The PDK used here is IHP SG13G2 with a modified .lib file: the timing, capacitance and power values were changed, while the .lef, .gds and wire RC files are unchanged. All results below are for the modified .lib, and differ from what the original PDK gives.

### config.mk
export PLATFORM = ihp-sg13g2
export DESIGN_NAME = cycle_count_tx
export DESIGN_NICKNAME = d
export VERILOG_FILES = /design/src/rtl/cycle_count_tx.sv
export SDC_FILE = /design/constraint.sdc
export NUM_CORES = 1
export LEC_CHECK = 0
export BUFFER_PORTS_ARGS = -buffer_cell sg13g2_buf_2
export CAP_MARGIN = 20
export CORE_ASPECT_RATIO = 1.4
export CORE_UTILIZATION = 59
export DETAILED_ROUTE_END_ITERATION = 16
export LIB_FILES = /design/modified/sg13g2_stdcell_typ_1p20V_25C.lib
export PLACE_DENSITY = 0.91
export SLEW_MARGIN = 40
export SYNTH_ARGS = -nofsm -noshare
export SYNTH_HDL_FRONTEND = slang
export SYNTH_SLANG_ARGS = --single-unit
### constraint.sdc
create_clock -name clk -period 0.9 [get_ports clk]
set_input_delay 0.09 -clock clk [delete_from_list [all_inputs] [get_ports clk]]
set_output_delay 0.09 -clock clk [all_outputs]
set_load 0.05 [all_outputs]
### src/rtl/cycle_count_tx.sv
// Snapshot FIFO for the 64-bit cycle counter. Each snap request is queued here,
// then sent downstream as OUT_W-bit valid/ready beats, low word first.
module cycle_count_tx #(
    parameter int CNT_W  = 64,
    parameter int OUT_W  = 32,
    parameter int DEPTH  = 4,
    parameter int DROP_W = 16
) (
    input  logic                     clk,
    input  logic                     rst,
    input  logic [CNT_W-1:0]         counter_in,
    input  logic                     snap,
    output logic [OUT_W-1:0]         out_data,
    output logic                     out_valid,
    input  logic                     out_ready,
    output logic                     out_last,
    output logic [$clog2(DEPTH):0]   level,
    output logic [DROP_W-1:0]        drop_cnt,
    input  logic                     clear_drop
);

    localparam int BEATS  = CNT_W / OUT_W;
    localparam int BEAT_W = (BEATS > 1) ? $clog2(BEATS) : 1;
    localparam int PTR_W  = $clog2(DEPTH);
    localparam int LVL_W  = PTR_W + 1;

    logic [CNT_W-1:0]  r_mem [DEPTH];
    logic [PTR_W-1:0]  r_wptr;
    logic [PTR_W-1:0]  r_rptr;
    logic [LVL_W-1:0]  r_level;
    logic [BEAT_W-1:0] r_beat;
    logic [DROP_W-1:0] r_drop_cnt;

    logic              w_valid;
    logic              w_last_beat;
    logic              w_full;
    logic              w_pop;
    logic              w_push;
    logic              w_drop;
    logic [CNT_W-1:0]  w_head;
    logic [OUT_W-1:0]  w_beat_data;

    // Valid comes from the registered level only, so it never depends on out_ready.
    assign w_valid     = (r_level != '0);
    assign w_last_beat = (r_beat == BEAT_W'(BEATS - 1));
    assign w_full      = (r_level == LVL_W'(DEPTH));
    assign w_pop       = w_valid & out_ready & w_last_beat;
    // A final-beat pop frees the head slot in time for a snap in the same cycle.
    assign w_push      = snap & (~w_full | w_pop);
    assign w_drop      = snap & ~w_push;

    assign w_head      = r_mem[r_rptr];
    assign w_beat_data = w_head[int'(r_beat) * OUT_W +: OUT_W];

    assign out_valid = w_valid;
    assign out_last  = w_valid & w_last_beat;
    assign out_data  = w_valid ? w_beat_data : '0;
    assign level     = r_level;
    assign drop_cnt  = r_drop_cnt;

    // NOTE: storage has no reset; an entry is only read after it has been written,
    // and leaving it out keeps the array mappable onto plain RAM/flop banks.
    always_ff @(posedge clk) begin
        if (w_push) begin
            r_mem[r_wptr] <= counter_in;
        end
    end

    // NOTE: all state updates use non-blocking assignments so every register
    // samples pre-edge values regardless of process ordering.
    always_ff @(posedge clk or negedge rst) begin
        if (!rst) begin
            r_wptr  <= '0;
            r_rptr  <= '0;
            r_level <= '0;
            r_beat  <= '0;
        end else begin
            if (w_push) begin
                r_wptr <= r_wptr + PTR_W'(1);
            end
            if (w_pop) begin
                r_rptr <= r_rptr + PTR_W'(1);
            end
            case ({w_push, w_pop})
                2'b10:   r_level <= r_level + LVL_W'(1);
                2'b01:   r_level <= r_level - LVL_W'(1);
                default: r_level <= r_level;
            endcase
            if (w_valid && out_ready) begin
                r_beat <= w_last_beat ? '0 : r_beat + BEAT_W'(1);
            end
        end
    end

    // Clear wins over a simultaneous drop; the count sticks at all-ones.
    always_ff @(posedge clk or negedge rst) begin
        if (!rst) begin
            r_drop_cnt <= '0;
        end else if (clear_drop) begin
            r_drop_cnt <= '0;
        end else if (w_drop && (r_drop_cnt != '1)) begin
            r_drop_cnt <= r_drop_cnt + DROP_W'(1);
        end
    end

endmodule

### ihp-sg13g2_excerpts/config.mk
# From ihp-sg13g2/config.mk (excerpt)
# A value set with ?= is a default, which the design's own settings replace.
export DONT_USE_CELLS += \
sg13g2_lgcp_1 \
sg13g2_sighold \
sg13g2_slgcp_1 \
sg13g2_dfrbp_2
export MIN_ROUTING_LAYER    ?= Metal2
export MAX_ROUTING_LAYER    ?= Metal5
### ihp-sg13g2_excerpts/tech.lef
# From ihp-sg13g2/lef/sg13g2_tech.lef (excerpt)
LAYER Metal2
  TYPE ROUTING ;
  DIRECTION VERTICAL ;
  PITCH 0.48 ;
  WIDTH 0.20 ;
END Metal2
LAYER Metal3
  TYPE ROUTING ;
  DIRECTION HORIZONTAL ;
  PITCH 0.42 ;
  WIDTH 0.20 ;
END Metal3
LAYER Metal4
  TYPE ROUTING ;
  DIRECTION VERTICAL ;
  PITCH 0.48 ;
  WIDTH 0.20 ;
END Metal4
LAYER Metal5
  TYPE ROUTING ;
  DIRECTION HORIZONTAL ;
  PITCH 0.42 ;
  WIDTH 0.20 ;
END Metal5
# From ihp-sg13g2/lef/sg13g2_stdcell.lef (excerpt)
SITE CoreSite
  CLASS CORE ;
  SIZE 0.48 BY 3.78 ;
END CoreSite
### ihp-sg13g2_excerpts/setRC.tcl
# From ihp-sg13g2/setRC.tcl (excerpt)
# Resistance in kohm and capacitance in pF, per um of wire. Final timing uses extracted values instead.
set_layer_rc -layer Metal2 -resistance 2.53519E-03 -capacitance 1.69121E-04
set_layer_rc -layer Metal3 -resistance 1.54329E-03 -capacitance 1.82832E-04
set_layer_rc -layer Metal4 -resistance 6.31424E-04 -capacitance 1.66454E-04
set_layer_rc -layer Metal5 -resistance 6.84051E-04 -capacitance 8.57431E-05
set_wire_rc -signal -resistance 2.07259E-03 -capacitance 1.73072E-04
set_wire_rc -clock -resistance 2.48603E-03 -capacitance 1.44812E-04
### ihp-sg13g2_excerpts/modified/cells.lib
/* modified .lib: these are not the original PDK's values */
/* An excerpt, not the whole library; the values are the modified ones that the flow read. Cells:
   for some kinds of gate, the type with the most instances after synthesis (run 1). It also covers
   part of the worst setup path after layout (run 1). Some of that path's arcs have their delay
   table, with only the index points near the path's slews and loads. Of an arc's conditions, only
   those that set its delay on the path are kept. The other tables are samples, cut to their first
   index points. Everything else is left out. */
/* /design/modified/sg13g2_stdcell_typ_1p20V_25C.lib (modified) */
library (sg13g2_stdcell_typ_1p20V_25C) {
  delay_model : table_lookup;
  capacitive_load_unit (1,pf);
  leakage_power_unit : "1pW";
  time_unit : "1ns";
  voltage_unit : "1V";
  input_threshold_pct_fall : 50;
  input_threshold_pct_rise : 50;
  nom_voltage : 1.2;
  output_threshold_pct_fall : 50;
  output_threshold_pct_rise : 50;
  slew_lower_threshold_pct_fall : 20;
  slew_lower_threshold_pct_rise : 20;
  slew_upper_threshold_pct_fall : 80;
  slew_upper_threshold_pct_rise : 80;
  power_lut_template (POWER_7x7ds1) {
    variable_1 : input_transition_time;
    variable_2 : total_output_net_capacitance;
  }
  lu_table_template (TIMING_DELAY_7x7ds1) {
    variable_1 : input_net_transition;
    variable_2 : total_output_net_capacitance;
  }
  power_lut_template (passive_POWER_7x1ds1) {
    variable_1 : input_transition_time;
  }
  cell (sg13g2_a21oi_1) {
    area : 9.072;
    cell_leakage_power : 207.203;
    pin (Y) {
      direction : "output";
      function : "!((A1*A2)+B1)";
      internal_power () {
        related_pin : "B1";
        rise_power (POWER_7x7ds1) {
          index_1 ("0.0186, 0.0966, 0.174");
          index_2 ("0.001, 0.0234");
          values ( \
            "0.00297645, 0.00357032", \
            "0.00289756, 0.00324001", \
            "0.00310195, 0.00313841" \
          );
        }
      }
    }
    pin (A1) {
      direction : "input";
      capacitance : 0.0036167;
      rise_capacitance : 0.0035831;
      fall_capacitance : 0.0036503;
    }
    pin (A2) {
      direction : "input";
      capacitance : 0.00365939;
      rise_capacitance : 0.00371498;
      fall_capacitance : 0.00360379;
    }
    pin (B1) {
      direction : "input";
      capacitance : 0.00345395;
      rise_capacitance : 0.00353856;
      fall_capacitance : 0.00336935;
    }
  }
  cell (sg13g2_a21oi_2) {
    area : 14.5152;
    pin (Y) {
      direction : "output";
      function : "!((A1*A2)+B1)";
      timing () {
        related_pin : "A1";
        timing_sense : negative_unate;
        timing_type : combinational;
        cell_rise (TIMING_DELAY_7x7ds1) {
          index_1 ("0.0186, 0.0966, 0.174");
          index_2 ("0.001, 0.0468");
          values ( \
            "0.0362858, 0.151742", \
            "0.0572032, 0.179259", \
            "0.0682037, 0.202318" \
          );
        }
      }
    }
    pin (A1) {
      direction : "input";
      capacitance : 0.00697565;
      rise_capacitance : 0.00690973;
      fall_capacitance : 0.00704155;
    }
    pin (A2) {
      direction : "input";
      capacitance : 0.00729634;
      rise_capacitance : 0.00740563;
      fall_capacitance : 0.00718704;
    }
    pin (B1) {
      direction : "input";
      capacitance : 0.00676813;
      rise_capacitance : 0.00693798;
      fall_capacitance : 0.00659827;
    }
  }
  cell (sg13g2_and2_1) {
    area : 9.072;
    cell_leakage_power : 183.021;
    pin (X) {
      direction : "output";
      function : "(A*B)";
      timing () {
        related_pin : "A";
        timing_sense : positive_unate;
        timing_type : combinational;
        cell_rise (TIMING_DELAY_7x7ds1) {
          index_1 ("0.0186, 0.0966, 0.174");
          index_2 ("0.001, 0.0234");
          values ( \
            "0.0444193, 0.0905049", \
            "0.0659864, 0.112724", \
            "0.0801394, 0.127431" \
          );
        }
      }
    }
    pin (A) {
      direction : "input";
      capacitance : 0.00345788;
      rise_capacitance : 0.00346034;
      fall_capacitance : 0.00345541;
    }
    pin (B) {
      direction : "input";
      capacitance : 0.00344912;
      rise_capacitance : 0.00352172;
      fall_capacitance : 0.00337653;
    }
  }
  cell (sg13g2_buf_1) {
    area : 7.2576;
    cell_leakage_power : 225.047;
    pin (X) {
      direction : "output";
      function : "A";
    }
    pin (A) {
      direction : "input";
      capacitance : 0.00316875;
      rise_capacitance : 0.00320982;
      fall_capacitance : 0.00312767;
    }
  }
  cell (sg13g2_buf_4) {
    area : 14.5152;
    pin (X) {
      direction : "output";
      function : "A";
      timing () {
        related_pin : "A";
        timing_sense : positive_unate;
        timing_type : combinational;
        cell_rise (TIMING_DELAY_7x7ds1) {
          index_1 ("0.0186, 0.0966, 0.174");
          index_2 ("0.001, 0.0936, 0.156");
          values ( \
            "0.0396831, 0.0820243, 0.106677", \
            "0.0630347, 0.106038, 0.130562", \
            "0.0795586, 0.123947, 0.148376" \
          );
        }
      }
    }
    pin (A) {
      direction : "input";
      capacitance : 0.00518301;
      rise_capacitance : 0.00540288;
      fall_capacitance : 0.00496315;
    }
  }
  cell (sg13g2_dfrbpq_1) {
    area : 48.9888;
    cell_leakage_power : 1133.35;
    pin (Q) {
      direction : "output";
      function : "IQ";
    }
    pin (CLK) {
      direction : "input";
      capacitance : 0.00379446;
      rise_capacitance : 0.00406801;
      fall_capacitance : 0.00347532;
      internal_power () {
        rise_power (passive_POWER_7x1ds1) {
          index_1 ("0.0186, 0.0966");
          values ( \
            "0.00961072, 0.00927463" \
          );
        }
      }
    }
    pin (D) {
      direction : "input";
      capacitance : 0.00194488;
      rise_capacitance : 0.00193106;
      fall_capacitance : 0.00195872;
    }
    pin (RESET_B) {
      direction : "input";
      capacitance : 0.00696872;
      rise_capacitance : 0.00698233;
      fall_capacitance : 0.00695738;
    }
    ff (IQ,IQN) {
      clear : "RESET_B'";
      clocked_on : "CLK";
      next_state : "D";
    }
  }
  cell (sg13g2_dfrbpq_2) {
    area : 50.8032;
    pin (Q) {
      direction : "output";
      function : "IQ";
      timing () {
        related_pin : "CLK";
        timing_sense : non_unate;
        timing_type : rising_edge;
        cell_fall (TIMING_DELAY_7x7ds1) {
          index_1 ("0.0186, 0.0966");
          index_2 ("0.001, 0.0468");
          values ( \
            "0.158456, 0.217711", \
            "0.194154, 0.25334" \
          );
        }
      }
    }
    pin (CLK) {
      direction : "input";
      capacitance : 0.00380731;
      rise_capacitance : 0.00408133;
      fall_capacitance : 0.00348762;
    }
    pin (D) {
      direction : "input";
      capacitance : 0.00194989;
      rise_capacitance : 0.00193626;
      fall_capacitance : 0.00196354;
    }
    pin (RESET_B) {
      direction : "input";
      capacitance : 0.00702909;
      rise_capacitance : 0.00704328;
      fall_capacitance : 0.00701726;
    }
    ff (IQ,IQN) {
      clear : "RESET_B'";
      clocked_on : "CLK";
      next_state : "D";
    }
  }
  cell (sg13g2_inv_1) {
    area : 5.4432;
    cell_leakage_power : 69.3035;
    pin (Y) {
      direction : "output";
      function : "!(A)";
      timing () {
        related_pin : "A";
        timing_sense : negative_unate;
        timing_type : combinational;
        cell_rise (TIMING_DELAY_7x7ds1) {
          index_1 ("0.0186, 0.0966, 0.174");
          index_2 ("0.001, 0.0234, 0.039");
          values ( \
            "0.013984, 0.0577299, 0.0871332", \
            "0.0270867, 0.0866177, 0.117193", \
            "0.0336323, 0.1095, 0.143641" \
          );
        }
      }
    }
    pin (A) {
      direction : "input";
      capacitance : 0.00355564;
      rise_capacitance : 0.00361981;
      fall_capacitance : 0.00349148;
    }
  }
  cell (sg13g2_mux2_1) {
    area : 18.144;
    cell_leakage_power : 347.338;
    pin (X) {
      direction : "output";
      function : "(!S*A0)+(S*A1)";
      internal_power () {
        related_pin : "S";
        rise_power (POWER_7x7ds1) {
          index_1 ("0.0186, 0.0966, 0.174");
          index_2 ("0.001, 0.0234");
          values ( \
            "0.00689835, 0.0071876", \
            "0.00682893, 0.00710351", \
            "0.00680521, 0.00702599" \
          );
        }
      }
    }
    pin (A0) {
      direction : "input";
      capacitance : 0.00319763;
      rise_capacitance : 0.00324646;
      fall_capacitance : 0.00314879;
    }
    pin (A1) {
      direction : "input";
      capacitance : 0.0033173;
      rise_capacitance : 0.00336594;
      fall_capacitance : 0.00326867;
    }
    pin (S) {
      direction : "input";
      capacitance : 0.00580786;
      rise_capacitance : 0.00586108;
      fall_capacitance : 0.00575463;
    }
  }
  cell (sg13g2_mux4_1) {
    area : 38.1024;
    pin (X) {
      direction : "output";
      function : "(A0*(!S0*!S1))+(A1*(S0*!S1))+(A2*(!S0*S1))+(A3*(S0*S1))";
      timing () {
        related_pin : "S0";
        timing_sense : negative_unate;
        timing_type : combinational;
        when : "(A2 * !A3 * S1)";
        cell_rise (TIMING_DELAY_7x7ds1) {
          index_1 ("0.0186, 0.0966, 0.174");
          index_2 ("0.001, 0.0234, 0.039");
          values ( \
            "0.101952, 0.148713, 0.174876", \
            "0.123586, 0.170537, 0.196552", \
            "0.138177, 0.184888, 0.211057" \
          );
        }
      }
    }
    pin (A0) {
      direction : "input";
      capacitance : 0.00319976;
      rise_capacitance : 0.00324976;
      fall_capacitance : 0.00314976;
    }
    pin (A1) {
      direction : "input";
      capacitance : 0.0031737;
      rise_capacitance : 0.00322063;
      fall_capacitance : 0.00312678;
    }
    pin (A2) {
      direction : "input";
      capacitance : 0.00319821;
      rise_capacitance : 0.00324622;
      fall_capacitance : 0.00315019;
    }
    pin (A3) {
      direction : "input";
      capacitance : 0.00326923;
      rise_capacitance : 0.0033159;
      fall_capacitance : 0.00322255;
    }
    pin (S0) {
      direction : "input";
      capacitance : 0.0094861;
      rise_capacitance : 0.0113053;
      fall_capacitance : 0.00766693;
    }
    pin (S1) {
      direction : "input";
      capacitance : 0.00577076;
      rise_capacitance : 0.00583429;
      fall_capacitance : 0.00570722;
    }
  }
  cell (sg13g2_nand2_1) {
    area : 7.2576;
    cell_leakage_power : 121.868;
    pin (Y) {
      direction : "output";
      function : "!(A*B)";
    }
    pin (A) {
      direction : "input";
      capacitance : 0.0040403;
      rise_capacitance : 0.0040987;
      fall_capacitance : 0.00398191;
    }
    pin (B) {
      direction : "input";
      capacitance : 0.00416937;
      rise_capacitance : 0.00433444;
      fall_capacitance : 0.00400428;
    }
  }
  cell (sg13g2_nand2b_1) {
    area : 9.072;
    pin (Y) {
      direction : "output";
      function : "!(!A_N*B)";
      timing () {
        related_pin : "B";
        timing_sense : negative_unate;
        timing_type : combinational;
        cell_fall (TIMING_DELAY_7x7ds1) {
          index_1 ("0.0186, 0.0966");
          index_2 ("0.001, 0.0234, 0.039");
          values ( \
            "0.0200634, 0.0702282, 0.104125", \
            "0.0324196, 0.089022, 0.123409" \
          );
        }
      }
    }
    pin (A_N) {
      direction : "input";
      capacitance : 0.00313905;
      rise_capacitance : 0.00318094;
      fall_capacitance : 0.00309716;
    }
    pin (B) {
      direction : "input";
      capacitance : 0.00423552;
      rise_capacitance : 0.00440119;
      fall_capacitance : 0.00406986;
    }
  }
  cell (sg13g2_nor2_1) {
    area : 7.2576;
    cell_leakage_power : 113.605;
    pin (Y) {
      direction : "output";
      function : "!(A+B)";
      timing () {
        related_pin : "A";
        timing_sense : negative_unate;
        timing_type : combinational;
        cell_rise (TIMING_DELAY_7x7ds1) {
          index_1 ("0.0186, 0.0966");
          index_2 ("0.001, 0.0234");
          values ( \
            "0.0264272, 0.108938", \
            "0.0413347, 0.128545" \
          );
        }
      }
    }
    pin (A) {
      direction : "input";
      capacitance : 0.003588;
      rise_capacitance : 0.00355437;
      fall_capacitance : 0.00362163;
    }
    pin (B) {
      direction : "input";
      capacitance : 0.00344449;
      rise_capacitance : 0.00353147;
      fall_capacitance : 0.0033575;
    }
  }
  cell (sg13g2_o21ai_1) {
    area : 9.072;
    cell_leakage_power : 282.407;
    pin (Y) {
      direction : "output";
      function : "!((A1+A2)*B1)";
      timing () {
        related_pin : "A1";
        timing_sense : negative_unate;
        timing_type : combinational;
        cell_rise (TIMING_DELAY_7x7ds1) {
          index_1 ("0.0186, 0.0966");
          index_2 ("0.001, 0.0234, 0.039");
          values ( \
            "0.046789, 0.156539, 0.231689", \
            "0.0667438, 0.179222, 0.25457" \
          );
        }
      }
    }
    pin (A1) {
      direction : "input";
      capacitance : 0.00451788;
      rise_capacitance : 0.004642;
      fall_capacitance : 0.00439375;
    }
    pin (A2) {
      direction : "input";
      capacitance : 0.0044764;
      rise_capacitance : 0.0047269;
      fall_capacitance : 0.0042259;
    }
    pin (B1) {
      direction : "input";
      capacitance : 0.0043009;
      rise_capacitance : 0.00442149;
      fall_capacitance : 0.00418032;
    }
  }
  cell (sg13g2_or2_1) {
    area : 9.072;
    cell_leakage_power : 194.173;
    pin (X) {
      direction : "output";
      function : "(A+B)";
      timing () {
        related_pin : "A";
        timing_sense : positive_unate;
        timing_type : combinational;
        cell_rise (TIMING_DELAY_7x7ds1) {
          index_1 ("0.0186, 0.0966");
          index_2 ("0.001, 0.0234, 0.039");
          values ( \
            "0.0428387, 0.0929792, 0.125988", \
            "0.0710831, 0.121621, 0.154671" \
          );
        }
      }
    }
    pin (A) {
      direction : "input";
      capacitance : 0.00311063;
      rise_capacitance : 0.00309872;
      fall_capacitance : 0.00312252;
    }
    pin (B) {
      direction : "input";
      capacitance : 0.00289437;
      rise_capacitance : 0.00295969;
      fall_capacitance : 0.00282904;
    }
  }
  cell (sg13g2_tiehi) {
    area : 7.2576;
    cell_leakage_power : 140.52;
    pin (L_HI) {
      direction : "output";
      function : "1";
    }
  }
  cell (sg13g2_xnor2_1) {
    area : 14.5152;
    cell_leakage_power : 292.15;
    pin (Y) {
      direction : "output";
      function : "!(A^B)";
      timing () {
        related_pin : "A";
        timing_sense : non_unate;
        timing_type : combinational;
        cell_rise (TIMING_DELAY_7x7ds1) {
          index_1 ("0.0186, 0.0966");
          index_2 ("0.001, 0.0234");
          values ( \
            "0.0288299, 0.0987999", \
            "0.043427, 0.115849" \
          );
        }
      }
    }
    pin (A) {
      direction : "input";
      capacitance : 0.0059591;
      rise_capacitance : 0.00599428;
      fall_capacitance : 0.00592392;
    }
    pin (B) {
      direction : "input";
      capacitance : 0.00539361;
      rise_capacitance : 0.00541619;
      fall_capacitance : 0.00537103;
    }
  }
}
Results with the modified .lib:
Word-level counts from Yosys, hierarchy flattened

Memory sizes are Yosys's and may differ from the RTL's.
Cells that the tools add are included.

Memories kept: 1
Logic and storage cells: 37
Flip-flop bits (word level): 24
Input port bits: 69
RAM bits: 256
Output and inout bits: 53

Bitwise logic cells: 8
Reductions and logical operators: 5
Shift operators: 1
Equality and inequality tests: 4
Add/subtract/negate cells: 6
Multiplexer cells: 7

Memory list:

| name  | depth | width | read ports | clocked after memory_dff | wr ports | line | RTL |
|---|---|---|---|---|---|---|---|
| r_mem | 4     | 64    | 1          | 0                        | 1        | 27   | `logic [CNT_W-1:0] r_mem [DEPTH];` |

Operators by type and width:

| kind                                                                | count |
|---|---|
| 64-bit by 7-bit variable part select with 32-bit output             | 1 |
| 16-bit 2-to-1 mux                                                   | 2 |
| 32-bit 2-to-1 mux                                                   | 1 |
| 16-bit by 1-bit adder with 16-bit output (second input constant)    | 1 |
| 16-bit != test (second input constant)                              | 1 |
| 3-bit case mux with 2 select lines                                  | 1 |
| 1-bit bitwise AND                                                   | 5 |
| 2-bit by 1-bit adder with 2-bit output (second input constant)      | 2 |
| 2-bit nonzero test                                                  | 2 |
| 3-bit by 1-bit adder with 3-bit output (second input constant)      | 1 |
| 3-bit == test (second input constant)                               | 1 |
| 1-bit 2-to-1 mux                                                    | 3 |
| 3-bit nonzero test                                                  | 1 |
| 3-bit by 1-bit subtractor with 3-bit output (second input constant) | 1 |
| 2-bit by 1-bit == test with 1-bit output (second input constant)    | 1 |
| 2-bit == test (second input constant)                               | 1 |
| 1-bit logical AND                                                   | 2 |
| 1-bit NOT                                                           | 2 |
| 1-bit adder (second input constant)                                 | 1 |
| 1-bit OR                                                            | 1 |

Longest topological paths before layout

Gate-level depths: netlist (run 1).

Depth in word-level cells: 10
Mapped depth: 8
Gate-level depth less buffers: 4

Least setup slack after synthesis (run 1)

Ideal clock, no wire load.

Kind: register -> output
Start: reg r_level[2] (netlist: level[2])
End: out out_data[10]
Buffers on the path: 3
Arrival: 884 ps
Setup slack: -74 ps
Required time: 810 ps
Stages on the path, launching flop included: 6
Cells stage by stage: dfrbpq_1 -> buf_1 -> nor3_1 -> buf_1 -> buf_1 -> a21oi_1

Cells in the longest elaborated chain, start to end: 2

RTL lines:

| what                   | line | RTL |
|---|---|---|
| from (decl)            | 30   | `logic [LVL_W-1:0] r_level;` |
| from (signal assigned) | 85   | `2'b10: r_level <= r_level + LVL_W'(1);` |
| from (signal assigned) | 86   | `2'b01: r_level <= r_level - LVL_W'(1);` |
| from (signal assigned) | 87   | `default: r_level <= r_level;` |
| 3-bit nonzero test     | 44   | `assign w_valid = (r_level != '0);` |
| 32-bit 2-to-1 mux      | 57   | `assign out_data = w_valid ? w_beat_data : '0;` |
| to (decl)              | 13   | `output logic [OUT_W-1:0] out_data,` |

No other way between the ends.

Worst setup path after layout (run 1)

Start: reg r_rptr[0]
End: out out_data[21]

Cells in the longest elaborated chain, start to end: 3

RTL lines:

| what                                                    | line | RTL |
|---|---|---|
| from (decl)                                             | 29   | `logic [PTR_W-1:0] r_rptr;` |
| from (signal assigned)                                  | 82   | `r_rptr <= r_rptr + PTR_W'(1);` |
| memory 4 x 64 bit                                       | n/a  |  |
| 64-bit by 7-bit variable part select with 32-bit output | 53   | `assign w_beat_data = w_head[int'(r_beat) * OUT_W +: OUT_W];` |
| 32-bit 2-to-1 mux                                       | 57   |  |

No other way between the ends.

Cells and area after synthesis (run 1), for the excerpt's cell types

Cells by type:

| library cell                  | count | area (um^2) |
|---|---|---|
| dfrbpq_1                      | 280   | 13716.9 |
| mux2_1                        | 264   | 4790.0 |
| mux4_1                        | 64    | 2438.6 |
| a21oi_1                       | 39    | 353.8 |
| nand2_1                       | 38    | 275.8 |
| nand2b_1                      | 34    | 308.4 |
| buf_1                         | 25    | 181.4 |
| nor2_1                        | 14    | 101.6 |
| inv_1                         | 14    | 76.2 |
| buf_4                         | 9     | 130.6 |
| o21ai_1                       | 6     | 54.4 |
| and2_1                        | 5     | 45.4 |
| xnor2_1                       | 4     | 58.1 |
| or2_1                         | 3     | 27.2 |
| tiehi                         | 1     | 7.3 |
| types not in the excerpt (17) | 92    | 1910.5 |
| total                         | 892   | 24476.2 |

Slew, load and delay along the final worst setup path (run 1)

Extracted parasitics: loads include the wires, and delays are computed at the effective capacitance, not at the whole load.

Kind: register -> output
Launch clock arrival: 0.1730 ns

Arcs:

| library cell | timing arc | transitions | wire delay to the input (ns) | slew at the input (ns) | output load (pF) | arc delay (ns) | arrival at the output (ns) |
|---|---|---|---|---|---|---|---|
| dfrbpq_2     | CLK->Q     | rise->fall  | 0.0000                       | 0.0148                 | 0.0334           | 0.1984         | 0.3714 |
| buf_8        | A->X       | fall->fall  | 0.0003                       | 0.0605                 | 0.0839           | 0.0613         | 0.4329 |
| buf_16       | A->X       | fall->fall  | 0.0038                       | 0.0276                 | 0.0585           | 0.0430         | 0.4797 |
| mux4_1       | S0->X      | fall->rise  | 0.0022                       | 0.0152                 | 0.0190           | 0.1384         | 0.6202 |
| nand2b_1     | B->Y       | rise->fall  | 0.0005                       | 0.0560                 | 0.0154           | 0.0599         | 0.6807 |
| a21oi_2      | A1->Y      | fall->rise  | 0.0004                       | 0.0538                 | 0.0163           | 0.0852         | 0.7662 |
| buf_4        | A->X       | rise->rise  | 0.0004                       | 0.0769                 | 0.0558           | 0.0819         | 0.8486 |

Arrival: 0.8495 ns
Required time: 0.8100 ns
Setup slack: -0.0395 ns

Results with the modified .lib:
==> results of run 1 <==
-- flip-flops by register name, summed over array words and instances, names as in the netlist --
register / flops
r_rptr: 2
level: 3
r_mem: 256
r_beat: 1
drop_cnt: 16
r_wptr: 2
-- path summary, 6_finish.rpt --
check / startpoint / end / slack, ns / cells past startpoint
max: r_rptr[0]$_DFFE_PN0P_ / out_data[21] / -0.04 / 6
min: counter_in[45] / r_mem[3][45]$_DFFE_PP_ / 0.05 / 2
max reg2reg: level[0]$_DFFE_PN0P_ / drop_cnt[13]$_DFFE_PN0P_ / 0 / 7
min reg2reg: r_mem[3][58]$_DFFE_PP_ / r_mem[3][58]$_DFFE_PP_ / 0.26 / 1
max in group asynchronous: rst / r_rptr[0]$_DFFE_PN0P_ / 0.60 / 2
min in group asynchronous: rst / drop_cnt[0]$_DFFE_PN0P_ / 0.09 / 1
-- cell type report --
type	instances	area share
Multi-Input combinational cell	530	0.310
Timing Repair Buffer	262	0.103
Sequential cell	280	0.456
Inverter	14	0.00259
Clock buffer	49	0.0673
Tie cell	256	0.0617
-- repair_timing --
item | 4_1_cts | 5_1_grt
gates resized for setup | 116 | 50
hold buffers | 1 | 3
endpoints found under the hold margin | 1 | 5
pin swaps | 22 | 13
setup endpoints to repair | 34 | 34
setup buffers | 5 | 12
-- cells in the mapped netlist --
master | number | area (µm²)
a21o_1 | 1 | 12.7
a21oi_1 | 39 | 354
a221oi_1 | 6 | 87.1
a22oi_1 | 1 | 10.8
and2_1 | 5 | 45.4
and4_1 | 2 | 29.0
buf_1 | 25 | 181
buf_16 | 24 | 1090
buf_2 | 3 | 27.2
buf_4 | 9 | 131
buf_8 | 6 | 142
dfrbpq_1 | 280 | 13700
inv_1 | 14 | 76.2
mux2_1 | 264 | 4790
mux4_1 | 64 | 2440
nand2_1 | 38 | 276
nand2_2 | 1 | 10.9
nand2b_1 | 34 | 308
nand3_1 | 8 | 72.6
nand4_1 | 12 | 131
nor2_1 | 14 | 102
nor2_2 | 3 | 32.7
nor2b_1 | 8 | 72.6
nor3_1 | 6 | 54.4
nor3_2 | 1 | 16.3
nor4_1 | 8 | 87.1
nor4_2 | 1 | 21.8
o21ai_1 | 6 | 54.4
or2_1 | 3 | 27.2
tiehi | 1 | 7.26
xnor2_1 | 4 | 58.1
xor2_1 | 1 | 14.5
-- cell usage in the layout (no fill, tap or decap), drive strengths merged, types with 3 or more instances in the layout --
cell and n:
nand3 8, mux4 64, dfrbpq 280, xnor2 4, or2 3, and2 5, mux2 264, a21oi 39
nor2 17, nor3 7, tiehi 256, a221oi 6, nand2 39, nor4 9, dlygate4sd3 4, inv 14
buf 307, o21ai 6, nand2b 34, nand4 12, nor2b 8
-- through the flow --
stage                     setup slack, ns  setup TNS, ns  instances
final                             -0.0395         -0.480       1391
after global routing               -0.111          -2.83       1391
after CTS                         -0.0628          -1.17       1377
after detailed placement           0.0441              0       1322
after global placement             0.0327              0       1322
after floorplan                   -0.0705          -2.05       1147
-- layer usage --
metal   wire length (µm)  GRT usage  up-vias
Metal5                13          0        -
Metal4              1750    0.00174        2
Metal3             18000      0.147      264
Metal2             27600      0.290     4196
Metal1                 -          -     4311
-- cell families after synthesis --
kind of cell | Yosys count | synth area share
AO/OA/AOI/OAI | 53 | 0.0212
XOR/XNOR | 5 | 0.00297
buffers and inverters | 81 | 0.0672
flip-flops | 280 | 0.560
multiplexers | 328 | 0.295
other | 1 | 0.000297
AND/OR/NAND/NOR | 144 | 0.0526
-- where the power goes --
part           switching (mW)  internal, mW  total [mW]
combinational            11.2          9.87        21.1
sequential               2.52          21.9        24.4
clock                    4.63          6.28        10.9
total                    18.3          38.0        56.4
==> results.toml, run 1 <==
[setup_path]
worstPathBufferInverterCount = 3
critPathMaxStageDelay_ns = 0.20
crit_slowest_cell = "dfrbpq_2"
crit_type = "flop to primary output"
cp_top_family = "flip-flops"
cp-end-kind = "primary output"
startpoint_type = "flop"
worstPathArrival_ns = 0.85
critPathMaxFanout = 7
required_ns = 0.81
crit_chain = "buf_8 -> buf_16 -> mux4_1 -> nand2b_1 -> a21oi_2 -> buf_4"

[layout]
final_util = 0.736
antenna_cells = 0
syn_to_final_growth_pct = 23.1
layout.nets = 1457
seq_area_mm2 = 0.0137
layout-drive-gt1-share = 0.230
final_area_mm2 = 0.0301
fillCellCount = 1469
multiInputGateArea_mm2 = 0.00935

[floorplan]
die_y_um = 276
initial_core_util = 0.598
rows = 63
dieArea_mm2 = 0.0572
tapCellCount = 0
core_mm2 = 0.0409
ioPinCount = 122
die_w_um = 207

[power_and_ir_drop]
powerDensity_mw_per_mm2 = 1870
p_leak_nw = 2130
peakVddDrop_uv = 22300
power_mw = 56.4

[timing]
hold_ws_ns = 0.0481
hold_viol = 0
skew_ns = 0.00416
setup_viol = 30
slew_headroom = 0.903
min_period_ns = 0.940
drv_fanout = 0
fin_crit_sh = 1.04
finalWorstSetupSlack_ns = -0.0395
worst_pin_slew_ns = 0.243
max_freq_mhz = 1060
rsz0062_at_grt = "true"
drv_slew = 0

[cts]
max-clock-path-buffers = 3
clock_sinks = 280
cts_max_level = 3
path_clk_slew_ns = 0.01
numCtsBuffers = 44
cts_tree = "built"
clk_latency_ns = 0.18
clockRootBuffer = "buf_8"

[grt]
grt_pass1_wl_um = 69600
antenna_found_initial = 0
grt_pass1_vias = 9148
grt_use_total = 0.106
gr-total-overflow = 0
grt_start_max_net_pins = 9

[routing]
viasPerCell = 6.31
vias = 8773
dr.pass1.iters = 6
drc_errors = 0
wl_per_cell_um = 34.0
ant_nets = 0
drt_iter0_drc = 476
routed_wl_um = 47300

[synthesis]
synth.avg_cell_area_um2 = 27.4
netlist_area_mm2 = 0.0245
synth-seq-cells = 280
yosysSeqAreaShare = 0.560
ys_warn_count = 1
yosysUniqueCellTypes = 32
synthCells = 892

[job]
cap_violations = 0

[placement]
io_buffers = 121
hpwlAfterDp_um = 33600
placed_area_mm2 = 0.0270
gp_congestion = 0.552

[status]
outcome = "finished, violations left"
violations = "negative setup slack"

[hold_path]
hold_class = "primary input to flop"
Power figures use the tool's default switching activity.
==> run 2, diff against run 1 <==
--- a/config.mk
+++ b/config.mk
@@ -12,6 +12,7 @@
 export DETAILED_ROUTE_END_ITERATION = 16
 export LIB_FILES = /design/modified/sg13g2_stdcell_typ_1p20V_25C.lib
 export PLACE_DENSITY = 0.91
+export SKIP_LAST_GASP = 1
 export SLEW_MARGIN = 40
 export SYNTH_ARGS = -nofsm -noshare
 export SYNTH_HDL_FRONTEND = slang
Results with the modified .lib:
==> results.toml, run 2 (same netlist as run 1, synthesis figures left out) <==
[status]
outcome = "finished, violations left"
violations = "negative setup slack"

[hold_path]
hp-start = "counter_in[26]"
hold_class = "primary input to flop"
min_path_cells = 2
hold_path_end = "r_mem[1][26]$_DFFE_PP_"

[layout]
multiInputGateArea_mm2 = 0.00934
syn_to_final_growth_pct = 22.6
layout.nets = 1453
largest_register_ffs = 256
final_util = 0.733
seq_area_mm2 = 0.0137
instances_no_fill = 1387
final_common_cell = "dfrbpq_1"
antenna_cells = 0
top_register = "r_mem"
fillCellCount = 1466
layout-drive-gt1-share = 0.226
mostFrequentLayoutCells = "dfrbpq_1 (271), mux2_1 (264), tiehi (256)"

[timing]
drv_slew = 0
slew_headroom = 0.903
max_freq_mhz = 1060
skew_ns = 0.00759
min_period_ns = 0.946
drv_fanout = 0
worst_pin_slew_ns = 0.243
rsz0062_at_grt = "true"
finalWorstSetupSlack_ns = -0.0461
fin_crit_sh = 1.05
setup_viol = 29
hold_viol = 0

[setup_path]
required_ns = 0.81
worstPathArrival_ns = 0.86
reg2regPathDepth = 6
rrSetupSlack_ns = 0.04
cp-end-kind = "primary output"
crit_type = "flop to primary output"
timing.rr.start = "level[0]$_DFFE_PN0P_"
reg2reg_to = "drop_cnt[13]$_DFFE_PN0P_"
critPathMaxFanout = 8
startpoint_type = "flop"

[cts]
max-clock-path-buffers = 3
numCtsBuffers = 44
clockRootBuffer = "buf_8"
cts_tree = "built"
path_clk_slew_ns = 0.01
clock_sinks = 280
cts_max_level = 3
clk_latency_ns = 0.18

[floorplan]
core_mm2 = 0.0409
rows = 63
die_w_um = 207
initial_core_util = 0.598
tapCellCount = 0
die_y_um = 276
dieArea_mm2 = 0.0572
ioPinCount = 122

[grt]
grt_pass1_wl_um = 69600
grt_use_total = 0.106
grt_start_max_net_pins = 9
grt_pass1_vias = 9159
gr-total-overflow = 0
antenna_found_initial = 0

[placement]
preCtsSetupSlack_ns = 0.0441
io_buffers = 121
dp.cells = 1322
hpwlAfterDp_um = 33600
gp_congestion = 0.552

[job]
cap_violations = 0

[routing]
routed_wl_um = 47200
ant_nets = 0
wl_metal2_um = 27900
dr.pass1.iters = 4
wl_per_cell_um = 34.0
dr_wl_metal4_um = 1350
wl_metal3_um = 18000
vias = 8678
drc_errors = 0
viasPerCell = 6.26
drt_iter0_drc = 553

[power_and_ir_drop]
peakVddDrop_uv = 20700
p_leak_nw = 2150
powerDensity_mw_per_mm2 = 1880
## run 2: cell count changes in the layout (fill, tap and decap cells not counted), sizes merged
| cell | previous run | this run |
|---|---|---|
| buf | 307 | 306 |
| dlygate4sd3 | 4 | 1 |
## run 2: layout make-up
type / count / area share
Inverter: 14 / 0.00260
Tie cell: 256 / 0.0619
Clock buffer: 49 / 0.0675
Timing Repair Buffer: 258 / 0.0992
Sequential cell: 280 / 0.458
Multi-Input combinational cell: 530 / 0.311
## run 2: worst max path at each step
stage                                from  slack, ns  cells past startpoint            to
finish              r_rptr[0]$_DFFE_PN0P_      -0.05                      7  out_data[27]
global route        r_rptr[0]$_DFFE_PN0P_      -0.11                      6  out_data[21]
CTS                 r_rptr[0]$_DFFE_PN0P_      -0.06                      6  out_data[21]
detailed placement  r_rptr[1]$_DFFE_PN0P_       0.04                      6   out_data[0]
global placement    r_rptr[1]$_DFFE_PN0P_       0.03                      6   out_data[0]
floorplan            level[2]$_DFFE_PN0P_      -0.07                      5  out_data[10]
## run 2: worst max-delay path: stages, from the launching register on
cell and delay (ns):
dfrbpq_2 0.20, buf_8 0.06, buf_16 0.05, buf_4 0.04, mux4_1 0.14, nand2b_1 0.06
a21oi_2 0.06, buf_4 0.07
## run 2: where the power goes
part / switching (mW) / internal (mW)
clock: 4.66 / 6.28
combinational: 11.2 / 9.79
sequential: 2.50 / 21.9
## run 2: metrics by stage
step	hold slack (ns)	total power [mW]	TNS [ns]	area, µm²
floorplan	0.164	37.8	-2.05	26300
global placement	0.199	41.6	0	27000
detailed placement	0.200	42.1	0	27000
CTS	0.0178	55.2	-1.19	29700
global route	0.0149	58.2	-2.53	30000
finish	0.0446	56.3	-0.615	30000
## run 2: per-layer routing
metal,up-vias,share of wire,track usage
Metal2,4165,0.59,0.290
Metal4,3,0.029,0.00174
Metal3,212,0.38,0.148
Metal5,-,0.00023,0
Metal1,4298,-,-
## run 2: timing repair
item                       CTS  global route
pin swaps                   22            12
hold buffers                 1             0
gates resized for setup    114            37
hold endpoints to repair     1             0
setup endpoints to repair   34            34
setup buffers                5            11
==> run 3, diff against run 2 <==
--- a/config.mk
+++ b/config.mk
@@ -8,10 +8,9 @@
 export BUFFER_PORTS_ARGS = -buffer_cell sg13g2_buf_2
 export CAP_MARGIN = 20
 export CORE_ASPECT_RATIO = 1.4
-export CORE_UTILIZATION = 59
+export CORE_UTILIZATION = 30
 export DETAILED_ROUTE_END_ITERATION = 16
 export LIB_FILES = /design/modified/sg13g2_stdcell_typ_1p20V_25C.lib
-export PLACE_DENSITY = 0.91
 export SKIP_LAST_GASP = 1
 export SLEW_MARGIN = 40
 export SYNTH_ARGS = -nofsm -noshare
Results with the modified .lib:
==> results.toml, run 3 (same netlist as run 1, synthesis figures left out) <==
[timing]
min_period_ns = 0.923
hold_ws_ns = 0.0670
skew_ns = 0.00627
drv_slew = 0
drv_fanout = 0
fin_setup_tns_ns = -0.109
setup_viol = 11
fin_crit_sh = 1.03
rsz0062_at_grt = "true"
hold_viol = 0
slew_headroom = 0.932
max_freq_mhz = 1080
finalWorstSetupSlack_ns = -0.0231
worst_pin_slew_ns = 0.171

[setup_path]
required_ns = 0.81
crit_slowest_cell = "dfrbpq_2"
crit_type = "flop to primary output"
startpoint_type = "flop"
critPathMaxFanout = 7
worstPathBufferInverterCount = 4
crit_chain = "buf_8 -> buf_16 -> buf_16 -> mux4_1 -> nand2b_1 -> a21oi_1 -> buf_4"
cp_top_family = "buffers and inverters"
cp_common_cell = "buf_16"
cp-end-kind = "primary output"
critPathMaxStageDelay_ns = 0.19
worstPathArrival_ns = 0.83

[routing]
ant_nets = 0
wl_metal2_um = 24600
viasPerCell = 5.76
wl_metal3_um = 21000
drt_iter0_drc = 297
dr_wl_metal4_um = 613
routed_wl_um = 46200
dr.pass1.iters = 4
vias = 8064
wl_per_cell_um = 33.0
drc_errors = 0

[power_and_ir_drop]
pwr-share-comb = 0.375
swShare = 0.317
p_clk_frac = 0.206
power_frac_seq = 0.419
p_switching_mw = 18.2
powerDensity_mw_per_mm2 = 1870
intPower_mw = 39.2
power_mw = 57.5
p_leak_nw = 8000
peakVddDrop_uv = 41900

[grt]
grt_pass1_vias = 9040
grt_use_total = 0.0591
grt_pass1_wl_um = 69400
gr-total-overflow = 0
grt_start_max_net_pins = 9
antenna_found_initial = 0

[floorplan]
core_mm2 = 0.0811
die_y_um = 373
dieArea_mm2 = 0.103
tapCellCount = 0
ioPinCount = 122
die_w_um = 276
rows = 89
initial_core_util = 0.302

[cts]
ctsHoldBuffers = 0
cts_tree = "built"
cts_max_level = 3
max-clock-path-buffers = 3
clock_sinks = 280
clockRootBuffer = "buf_16"
numCtsBuffers = 44
clk_latency_ns = 0.16
path_clk_slew_ns = 0.01

[layout]
mostFrequentLayoutCells = "dfrbpq_1 (272), mux2_1 (264), tiehi (256)"
multiInputGateArea_mm2 = 0.00933
final_util = 0.379
fillCellCount = 4859
largest_register_ffs = 256
layout.nets = 1466
final_common_cell = "dfrbpq_1"
antenna_cells = 0
seq_area_mm2 = 0.0137
layout-drive-gt1-share = 0.229
top_register = "r_mem"
final_area_mm2 = 0.0307
syn_to_final_growth_pct = 25.6
instances_no_fill = 1400

[placement]
placed_area_mm2 = 0.0276
io_buffers = 121
gp_congestion = 0.522
preCtsSetupSlack_ns = -0.104
dp.cells = 1332
hpwlAfterDp_um = 35700

[status]
violations = "negative setup slack"
outcome = "finished, violations left"

[job]
cap_violations = 0

[hold_path]
hold_class = "primary input to flop"
## run 3: area by class of cell
cell class,instances,share of cell area
repair buffers,271,0.114
multi-input cells,530,0.304
flip-flops and latches,280,0.447
clock buffers,49,0.0723
tie cells,256,0.0605
inverters,14,0.00248
## run 3: power by group through the flow
stage	sequential (mW)	clock (mW)	combinational, mW
finish	24.1	11.8	21.6
global route	24.6	12.4	22.9
CTS	24.2	11.9	20.9
detailed placement	24.2	0	19.0
global placement	24.1	0	18.9
floorplan	23.5	0	14.3
## run 3: metal layers
layer   GRT usage  share of wire
Metal2      0.146           0.53
Metal3     0.0951           0.45
Metal4   0.000462          0.013
Metal5          0              0
## run 3: timing repair
action                                  in CTS  in global routing
resized for setup                           89                 39
endpoints found under the setup margin      97                 37
pin swaps                                   14                 23
setup buffers                                7                 13
## run 3: worst paths after layout
kind	startpoint	end	slack, ns	cells after the start
worst max-delay path	r_rptr[0]$_DFFE_PN0P_	out_data[9]	-0.02	7
worst min-delay path	counter_in[14]	r_mem[3][14]$_DFFE_PP_	0.07	2
worst max register to register	level[2]$_DFFE_PN0P_	drop_cnt[10]$_DFFE_PN0P_	0.05	7
worst min register to register	r_mem[3][22]$_DFFE_PP_	r_mem[3][22]$_DFFE_PP_	0.26	1
max in group asynchronous	rst	r_wptr[1]$_DFFE_PN0P_	0.56	2
min in group asynchronous	rst	drop_cnt[6]$_DFFE_PN0P_	0.13	1
## run 3: worst reg2reg max path, stage delays in order, from the launching register on
cell and delay (ns):
dfrbpq_1 0.17, buf_1 0.08, buf_1 0.08, nand4_1 0.06
buf_1 0.09, buf_1 0.06, nor2_1 0.09, a221oi_1 0.09
